**config.mk**
```make
export PLATFORM = asap7
export DESIGN_NAME = instr_encoder
export DESIGN_NICKNAME = d
export VERILOG_FILES = /design/src/rtl/instr_encoder.sv
export SDC_FILE = /design/constraint.sdc
export NUM_CORES = 1
export LEC_CHECK = 0
export BUFFER_PORTS_ARGS = -buffer_cell BUFx2_ASAP7_75t_R
export CAP_MARGIN = 15
export CORE_MARGIN = 3
export CORE_UTILIZATION = 40
export CORNER = BC
export DETAILED_ROUTE_END_ITERATION = 16
export HOLD_SLACK_MARGIN = 15.0
export PLACE_DENSITY = 0.7
export SLEW_MARGIN = 0
export SYNTH_ARGS = -nofsm -noshare
export SYNTH_HDL_FRONTEND = slang
export SYNTH_SLANG_ARGS = --single-unit
```
**constraint.sdc**
```tcl
# times in ps, capacitances in fF
create_clock -name clk -period 563 [get_ports clk]
set_clock_uncertainty 5 [all_clocks]
set_input_delay 112.6 -clock clk [delete_from_list [all_inputs] [get_ports clk]]
set_output_delay 112.6 -clock clk [all_outputs]
set_load 2 [all_outputs]
```
**src/rtl/instr_encoder.sv**
```systemverilog
// Program-load encoder: turns a main-decoder control bundle plus register and
// immediate fields back into a MIPS instruction word with a sequential address.
module instr_encoder #(
  parameter int ADDR_W = 8
) (
  input  logic              clk,
  input  logic              rst,
  input  logic              clr,
  input  logic              in_valid,
  output logic              in_ready,
  input  logic [8:0]        ctrl,
  input  logic [4:0]        rs,
  input  logic [4:0]        rt,
  input  logic [4:0]        rd,
  input  logic [5:0]        funct,
  input  logic [15:0]       imm,
  output logic              out_valid,
  input  logic              out_ready,
  output logic [ADDR_W-1:0] out_addr,
  output logic [31:0]       out_instr,
  output logic              err,
  output logic [7:0]        err_count,
  output logic              wrap
);

  localparam logic [8:0] CTRL_RTYPE = 9'h122;
  localparam logic [8:0] CTRL_LW    = 9'h0F0;
  localparam logic [8:0] CTRL_SW    = 9'h088;
  localparam logic [8:0] CTRL_BEQ   = 9'h005;

  logic [ADDR_W-1:0] wr_ptr;
  logic              legal;
  logic [31:0]       word;
  logic              accept;

  // Handshake: a transfer happens on a rising edge where valid && ready.
  // in_ready depends only on the output register and out_ready, never on
  // in_valid, so the one-entry stage can refill in the cycle it drains.
  assign in_ready = !out_valid || out_ready;
  assign accept   = in_valid && in_ready;

  always_comb begin
    legal = 1'b0;
    word  = '0;
    case (ctrl)
      CTRL_RTYPE: begin
        legal = 1'b1;
        word  = {6'b000000, rs, rt, rd, 5'b00000, funct};
      end
      CTRL_LW: begin
        legal = 1'b1;
        word  = {6'b100011, rs, rt, imm};
      end
      CTRL_SW: begin
        legal = 1'b1;
        word  = {6'b101011, rs, rt, imm};
      end
      CTRL_BEQ: begin
        legal = 1'b1;
        word  = {6'b000100, rs, rt, imm};
      end
      default: begin
        legal = 1'b0;
        word  = '0;
      end
    endcase
  end

  always_ff @(posedge clk or posedge rst) begin
    if (rst) begin
      wr_ptr    <= '0;
      out_valid <= 1'b0;
      out_addr  <= '0;
      out_instr <= '0;
      err       <= 1'b0;
      err_count <= '0;
      wrap      <= 1'b0;
    end else if (clr) begin
      // clr wins over a same-cycle accept; that bundle is simply dropped.
      wr_ptr    <= '0;
      out_valid <= 1'b0;
      out_addr  <= '0;
      out_instr <= '0;
      err       <= 1'b0;
      err_count <= '0;
      wrap      <= 1'b0;
    end else begin
      err <= accept && !legal;
      if (accept && legal) begin
        out_instr <= word;
        out_addr  <= wr_ptr;
        out_valid <= 1'b1;
        wr_ptr    <= wr_ptr + 1'b1;
        if (&wr_ptr) wrap <= 1'b1;
      end else if (out_valid && out_ready) begin
        out_valid <= 1'b0;
      end
      if (accept && !legal && (err_count != 8'hFF)) begin
        err_count <= err_count + 8'd1;
      end
    end
  end

endmodule

```
==> results of run 1 <==
[stage by stage]
stage | hold slack [ps] | cell area [µm²]
detailed placement | 34.7 | 51.3
CTS | 34.4 | 52.1
finish | 34.5 | 52.5
floorplan | 32.3 | 43.3
global route | 35.6 | 52.5
global placement | 33.7 | 51.3
[layer usage]
layer	up-vias	track usage
M6	0	0
M3	243	0.0915
M2	1805	0.101
M1	1213	-
M4	61	0.0307
M5	2	0.0254
M7	-	0
[report_power, final]
group / total [mW] / internal [mW] / leakage [nW] / switching (mW)
clock: 0.0757 / 0.0293 / 0.571 / 0.0464
sequential: 0.0829 / 0.0821 / 5.58 / 0.000794
combinational: 0.0276 / 0.0114 / 18.6 / 0.0162
[flip-flops by register name (all words and copies together), names as in the netlist]
signal     flops
out_instr     29
err_count      8
wr_ptr         8
wrap           1
err            1
out_addr       8
out_valid      1
[placed cells by master (no fill, tap or decap), drive strengths merged, types with 2 or more instances in the layout]
cell	n
AND5	3
BUF	112
OA211	4
AND2	7
AOI21	2
OAI21	7
NOR2	10
OR4	2
OR3	7
AO32	32
INV	63
AO21	19
DFFASRHQN	56
AO22	16
AND3	13
OA21	4
XNOR2	3
NAND2	3
TIEHI	56
AND4	3
OR2	3
[cells by family (layout without fill, tap and decap cells)]
group                     Yosys count  after routing  share of synthesized area
xor gates and xnor gates            3              3                     0.0118
other                               2             57                    0.00214
DFF                                56             56                      0.519
AOI/OAI and AO/OA                  86             86                      0.239
and+or+nand+nor                    53             53                      0.123
buffers and inverters              83            175                      0.105
[area by class of cell]
type                       count  area (µm²)  share of cell area
clock inverter                 1      0.0729             0.00139
tie                           57        2.49              0.0475
multi-input combinational    142        15.3               0.290
clock buffer                   7       0.714              0.0136
inverter                      62        2.71              0.0516
timing repair buffer         105        7.95               0.151
tap                           72        2.10              0.0400
sequential                    56        21.2               0.404
[worst paths after layout]
| check | slack [ps] | endpoint |
|---|---|---|
| min in group asynchronous | 71 | err$_DFF_PP0_ |
| setup reg to reg | 336 | out_instr[9]$_DFFE_PP0P_ |
| max in group asynchronous | 400 | out_addr[2]$_DFFE_PP0P_ |
| setup / recovery | 248 | out_instr[9]$_DFFE_PP0P_ |
| hold / removal | 34 | out_addr[5]$_DFFE_PP0P_ |
| hold reg to reg | 34 | out_addr[5]$_DFFE_PP0P_ |
==> flow_summary.toml, run 1 <==
[status]
status = "finished, final reports clean"

[final_layout]
syn_to_final_growth_pct = 28.5
drive_gt1_frac = 0.323
instances_no_fill = 502
fin_nets = 480
postLayoutCoreUtil = 0.538
fillers = 543
insertedDiodeCount = 0

[cts]
max-clock-path-buffers = 2
cts_hold_buffers = 0
numCtsBuffers = 5
cts-root-buf = "BUFx2"
path_clk_slew_ps = 34
clock-sinks = 56
htreeDepth = 2
cts_tree = "built"
postCtsSetupBuffers = 0
clock_latency_ps = 43
ctsResizeCount = 0

[floorplan]
dieWidth_um = 16.1
die_height_um = 16.1
coreArea_um2 = 97.6
top_level_ports = 103
die_area_um2 = 259
rows = 36
initial_utilization = 0.419

[global_route]
grt_pass1_wl_um = 1690
grt_usage = 0.0504
grt_pass1_vias = 2979
grt_max_degree = 42
grt_remaining_overflow = 0

[synthesis]
ys_top_cells_by_count = "62 x INVx1, 56 x DFFASRHQNx1, 31 x AO32x1, 19 x AO21x1, 17 x BUFx2"
synth_top_flop_cell = "DFFASRHQNx1"
synthCells = 283
ys_top_cells_by_area = "DFFASRHQNx1 52%, AO32x1 8.8%, INVx1 6.6%, AO22x1 5.1%, AO21x1 4.1%"
yosysMostFrequentCell = "INVx1"
synth_seq_area_share = 0.519
yosysTopAreaCell = "DFFASRHQNx1"
yosys.area.top_type_share = 0.519
postSynthAreaPerCell_um2 = 0.144
synth_cell_types = 31
postSynth.asyncResetShare = 1.00
synth-seq-cells = 56
yosys_warnings = 1
synth_area_um2 = 40.9

[power_and_ir_drop]
power_uw = 186
vdd_ir_drop_max_mv = 1.72
p_per_area_nw_per_um2 = 3550
leakagePower_nw = 24.7

[placement]
dp_slack_ps = 205
port_buffers = 101
dp_cells = 492
place_congestion = 0.526
hpwl_um = 883

[route]
m3RoutedLength_um = 480
ant_nets = 0
avgRoutedWirePerCell_um = 2.24
via_per_inst = 6.62
drtPass1Iterations = 4
drt_iter0_drc = 64
drc = 0
wl_m4_um = 152
finalWirelength_um = 1120
vias = 3324
m2_length_um = 401

[worst_setup_path]
crit_type = "in2reg"
cp_top_family = "compound AO/OA/AOI/OAI gates"
r2r_start = "out_valid$_DFFE_PP0P_"
worst-r2r-cell-count = 5
worstPathRequired_ps = 587
slowest_stage = "OAI21x1"
cp.buffers_inverters = 1
critPathLaunch = "ctrl[6]"
critPathLaunchType = "primary input"
crit_cells = 7
max_stage_delay_ps = 83
crit_chain = "BUFx2, NOR2x1, AND3x1, OA21x2, OAI21x1, AND2x2, AO32x1"
cp.arrival_ps = 340
endpoint_kind = "flop"
cp_max_fo = 33

[timing]
final_hold_viol_count = 0
maxSlewHeadroom = 0.520
fmax_mhz = 3170
fin_crit_ps = 315
rsz0062_at_grt = "false"
setup_tns_ps = 0
finalWorstSetupSlack_ps = 248
tightest_slew_ps = 154
setup_viol = 0
drv_slew = 0
fin_crit_sh = 0.560

[worst_hold_path]
hold_path_class = "reg2reg"
hp-start = "out_addr[5]$_DFFE_PP0P_"
hold_depth = 1

[run]
drv_cap = 0
Power figures use the tool's default switching activity.
==> inputs of run 2 (changes only) <==
==> constraint.sdc (replaced) <==
# times in ps, capacitances in fF
create_clock -name clk -period 310 [get_ports clk]
set_clock_uncertainty 5 [all_clocks]
set_input_delay 62 -clock clk [delete_from_list [all_inputs] [get_ports clk]]
set_output_delay 62 -clock clk [all_outputs]
set_load 2 [all_outputs]
==> flow_summary.toml, run 2 (synthesized netlist as in run 1, its figures left out) <==
[worst_setup_path]
slowest_stage = "DFFASRHQNx1"
crit_type = "reg2reg"
endpoint_kind = "flop"
critPathLaunchType = "flop"
critPathLaunch = "err_count[1]$_DFFE_PP0P_"
cp.arrival_ps = 257
r2r_start = "err_count[1]$_DFFE_PP0P_"
worst-r2r-cell-count = 6
cp_max_fo = 6
reg2reg_slack_ps = 81
max_stage_delay_ps = 57
cp-endpoint = "err_count[5]$_DFFE_PP0P_"
crit_chain = "OR4x2, OR5x1, NAND2x1, OR3x2, OR3x1, AO32x2"
r2r_end = "err_count[5]$_DFFE_PP0P_"
worstPathRequired_ps = 338

[cts]
ctsResizeCount = 0
cts-root-buf = "BUFx2"
clock-sinks = 56
cts_hold_buffers = 0
max-clock-path-buffers = 2
path_clk_slew_ps = 36
postCtsSetupBuffers = 0
clock_latency_ps = 44
htreeDepth = 2
numCtsBuffers = 5
cts_tree = "built"

[placement]
hpwl_um = 903
port_buffers = 101
place_congestion = 0.518

[route]
vias = 3247
avgRoutedWirePerCell_um = 2.25
drc = 0
via_per_inst = 6.44
drt_iter0_drc = 107
drtPass1Iterations = 4
finalWirelength_um = 1130
ant_nets = 0

[final_layout]
insertedDiodeCount = 0
regMostFlops = "out_instr"
largest_reg_flops = 29
drive_gt1_frac = 0.326
fin_nets = 482
final_cell_mix = "107 x BUFx2, 62 x INVx1, 56 x DFFASRHQNx1, 56 x TIEHIx1, 31 x AO32x1"
layout_commonest_cell = "BUFx2"
syn_to_final_growth_pct = 28.3

[floorplan]
die_height_um = 16.1
dieWidth_um = 16.1
rows = 36
die_area_um2 = 259
initial_utilization = 0.419
top_level_ports = 103
coreArea_um2 = 97.6

[global_route]
grt_use_m2 = 0.101
grt.busiest_layer = "M2"
grt_pass1_vias = 2962
grt_max_degree = 57
grtUsagem4 = 0.0295
grt_pass1_wl_um = 1680
grt_remaining_overflow = 0
grt_usage = 0.0508
use_m3 = 0.0906

[power_and_ir_drop]
power_uw = 328
clockPowerShare = 0.394
p_per_area_nw_per_um2 = 6260
p_switching_uw = 117
vdd_ir_drop_max_mv = 2.49
leakagePower_nw = 24.8
power.share.combinational = 0.147
p_int_uw = 212
sw_frac_of_total = 0.355
p_seq_frac = 0.459

[timing]
fin_crit_ps = 229
tightest_slew_ps = 81.0
fmax_mhz = 4370
rsz0062_at_grt = "false"
drv_slew = 0
setup_viol = 0
fin_crit_sh = 0.738
maxSlewHeadroom = 0.747
setup_tns_ps = 0
final_hold_viol_count = 0

[status]
status = "finished, final reports clean"

[run]
drv_cap = 0

[worst_hold_path]
hold_depth = 2
hold_path_class = "in2reg"
==> run 2: changes by cell type in the layout (fill, tap and decap cells not counted) <==
cell and change:
INVx3 -1, INVx4 +1, BUFx6f +1, BUFx10 -2, BUFx2 +1, BUFx3 +3
BUFx8 -1
==> run 2: per-stage QoR <==
| step | hold slack (ps) | cell area [µm²] | cells | util | setup WS [ps] |
|---|---|---|---|---|---|
| 2_1_floorplan | 32.3 | 43.3 | 338 | - | 93.6 |
| 3_3_place_gp | 34.9 | 51.7 | 496 | 0.530 | 58.3 |
| 3_5_place_dp | 34.3 | 51.7 | 496 | 0.530 | 53.8 |
| 4_1_cts | 19.6 | 52.4 | 504 | 0.537 | 82.4 |
| 5_1_grt | 17.6 | 52.4 | 504 | 0.537 | 76.3 |
| 6_report | 20.5 | 52.4 | 504 | 0.537 | 81.2 |
==> run 2: worst min path at each step <==
stage / start / to / slack [ps]
global route: rs[4] / out_instr[25]$_DFFE_PP0P_ / 18
floorplan: out_addr[5]$_DFFE_PP0P_ / out_addr[5]$_DFFE_PP0P_ / 32
global placement: wrap$_DFFE_PP0P_ / wrap$_DFFE_PP0P_ / 35
detailed placement: out_addr[5]$_DFFE_PP0P_ / out_addr[5]$_DFFE_PP0P_ / 34
CTS: rt[2] / out_instr[18]$_DFFE_PP0P_ / 20
finish: rt[2] / out_instr[18]$_DFFE_PP0P_ / 21
==> run 2: final cells by class <==
class	instances	area (µm²)
tap	72	2.10
clock buffer	7	0.612
fill	569	45.2
timing repair buffer	107	7.95
tie	57	2.49
multi-input combinational	142	15.3
clock inverter	1	0.0875
inverter	62	2.71
sequential	56	21.2
==> run 2: routing by layer <==
layer | wire, µm | part of all wire
M6 | 0 | 0
M7 | 0 | 0
M2 | 394 | 0.35
M4 | 150 | 0.13
M5 | 103 | 0.091
M3 | 485 | 0.43
==> run 2: power groups by stage <==
stage | clock network, mW | logic, mW | registers, mW
CTS | 0.131 | 0.0483 | 0.151
detailed placement | 0 | 0.0481 | 0.156
global placement | 0 | 0.0478 | 0.156
floorplan | 0 | 0.0281 | 0.156
finish | 0.129 | 0.0482 | 0.151
global route | 0.138 | 0.0511 | 0.151
==> run 2: critical path, delay by kind of cell (launching register included) <==
family	cells	cell delay, ps
AND/OR/NAND/NOR	5	133
flip-flops	1	57
AO/OA/AOI/OAI	1	21
==> inputs of run 3 (changes only) <==
==> constraint.sdc (replaced) <==
# times in ps, capacitances in fF
create_clock -name clk -period 230 [get_ports clk]
set_clock_uncertainty 5 [all_clocks]
set_input_delay 46 -clock clk [delete_from_list [all_inputs] [get_ports clk]]
set_output_delay 46 -clock clk [all_outputs]
set_load 2 [all_outputs]
==> flow_summary.toml, run 3 (synthesized netlist as in run 1, its figures left out) <==
[final_layout]
layout_commonest_cell = "BUFx2"
fin_nets = 519
postLayoutCoreUtil = 0.567
insertedDiodeCount = 0
final_cell_mix = "136 x BUFx2, 62 x INVx1, 56 x DFFASRHQNx1, 56 x TIEHIx1, 31 x AO32x1"
syn_to_final_growth_pct = 35.5
regMostFlops = "out_instr"
drive_gt1_frac = 0.380
largest_reg_flops = 29
fillers = 552

[power_and_ir_drop]
p_per_area_nw_per_um2 = 8190
clockPowerShare = 0.379
power.share.combinational = 0.175
sw_frac_of_total = 0.349
p_switching_uw = 158
p_seq_frac = 0.446
vdd_ir_drop_max_mv = 3.72
p_int_uw = 295
leakagePower_nw = 27.3

[floorplan]
top_level_ports = 103
dieWidth_um = 16.1
die_area_um2 = 259
die_height_um = 16.1
initial_utilization = 0.419
rows = 36
coreArea_um2 = 97.6

[run]
drv_cap = 0

[route]
avgRoutedWirePerCell_um = 2.12
drtPass1Iterations = 4
drc = 0
drt_iter0_drc = 100
finalWirelength_um = 1150
vias = 3454
ant_nets = 0
via_per_inst = 6.38

[placement]
place_congestion = 0.526
hpwl_um = 896
dp_slack_ps = 9.72
port_buffers = 101

[global_route]
grt_pass1_wl_um = 1710
grt_usage = 0.0512
grt_pass1_vias = 2992
grt_remaining_overflow = 0
grt_max_degree = 42

[worst_setup_path]
crit_chain = "OR4x2, OR5x1, NAND2x1, OR3x2, OR3x1, AO32x2"
endpoint_kind = "flop"
cp.arrival_ps = 243
cp.buffers_inverters = 0
cp_top_family = "simple AND/OR/NAND/NOR gates"
reg2reg_slack_ps = 13
slowest_stage = "DFFASRHQNx1"
max_stage_delay_ps = 54
critPathLaunchType = "flop"
crit_type = "reg2reg"
cp_max_fo = 5
worstPathRequired_ps = 255

[cts]
htreeDepth = 2
ctsResizeCount = 0
cts-root-buf = "BUFx2"
numCtsBuffers = 5
path_clk_slew_ps = 37
clock-sinks = 56
cts_hold_buffers = 18
postCtsSetupBuffers = 0
max-clock-path-buffers = 2
cts_tree = "built"
clock_latency_ps = 44

[timing]
tightest_slew_ps = 84.7
final_hold_viol_count = 0
maxSlewHeadroom = 0.735
rsz0062_at_grt = "false"
setup_viol = 0
fin_crit_sh = 0.945
setup_tns_ps = 0
finalWorstSetupSlack_ps = 12.6
fin_crit_ps = 217
fmax_mhz = 4600
drv_slew = 0

[status]
status = "finished, final reports clean"

[worst_hold_path]
hold_path_class = "in2reg"
==> run 3: cell count changes in the layout (fill, tap and decap cells not counted), sizes merged <==
cell | previous run | this run
BUF | 114 | 151
==> run 3: tightest hold or removal path: cells and delay by family <==
| kind | cells | cell delay [ps] |
|---|---|---|
| buffers and inverters | 1 | 11 |
| AOI/OAI and AO/OA | 2 | 27 |
==> run 3: worst paths after layout <==
kind / start / to / cells after the start
setup / recovery: err_count[3]$_DFFE_PP0P_ / err_count[5]$_DFFE_PP0P_ / 6
hold / removal: imm[14] / out_instr[14]$_DFFE_PP0P_ / 3
setup reg to reg: err_count[3]$_DFFE_PP0P_ / err_count[5]$_DFFE_PP0P_ / 6
hold reg to reg: out_addr[5]$_DFFE_PP0P_ / out_addr[5]$_DFFE_PP0P_ / 1
max in group asynchronous: rst / out_addr[5]$_DFFE_PP0P_ / 4
min in group asynchronous: rst / err$_DFF_PP0_ / 3
==> run 3: power groups by stage <==
stage	Combinational [mW]	Clock, mW	Sequential, mW
after floorplan	0.0379	0	0.210
after global placement	0.0683	0	0.209
after detailed placement	0.0688	0	0.209
after CTS	0.0755	0.177	0.202
after global routing	0.0839	0.188	0.202
final	0.0794	0.172	0.202
==> run 3: through the flow <==
stage / hold slack [ps] / cells / instance area [µm²] / total power [mW]
3_5_place_dp: 33.8 / 504 / 52.5 / 0.278
4_1_cts: 15.9 / 530 / 54.6 / 0.454
5_1_grt: 15.1 / 541 / 55.4 / 0.475
2_1_floorplan: 32.3 / 338 / 43.3 / 0.248
3_3_place_gp: 33.6 / 504 / 52.5 / 0.277
6_report: 19.0 / 541 / 55.4 / 0.454
==> run 3: final cells by class <==
type | instances | area [µm²] | area share
clock buffer | 7 | 0.612 | 0.0111
clock inverter | 1 | 0.0875 | 0.00158
inverter | 62 | 2.71 | 0.0490
multi-input combinational | 142 | 15.3 | 0.275
sequential | 56 | 21.2 | 0.383
tap | 72 | 2.10 | 0.0379
tie | 57 | 2.49 | 0.0450
timing repair buffer | 144 | 10.9 | 0.196
==> run 3: layer usage <==
layer  share of wire  global-route usage  routed length [µm]  vias to the layer above
M1                 -                   -                   -                     1291
M7                 0                   0                   0                        -
M4              0.13              0.0284                 152                       62
M2              0.36               0.108                 408                     1875
M5             0.085              0.0279                  98                        0
M3              0.43              0.0890                 489                      226
M6                 0                   0                   0                        0
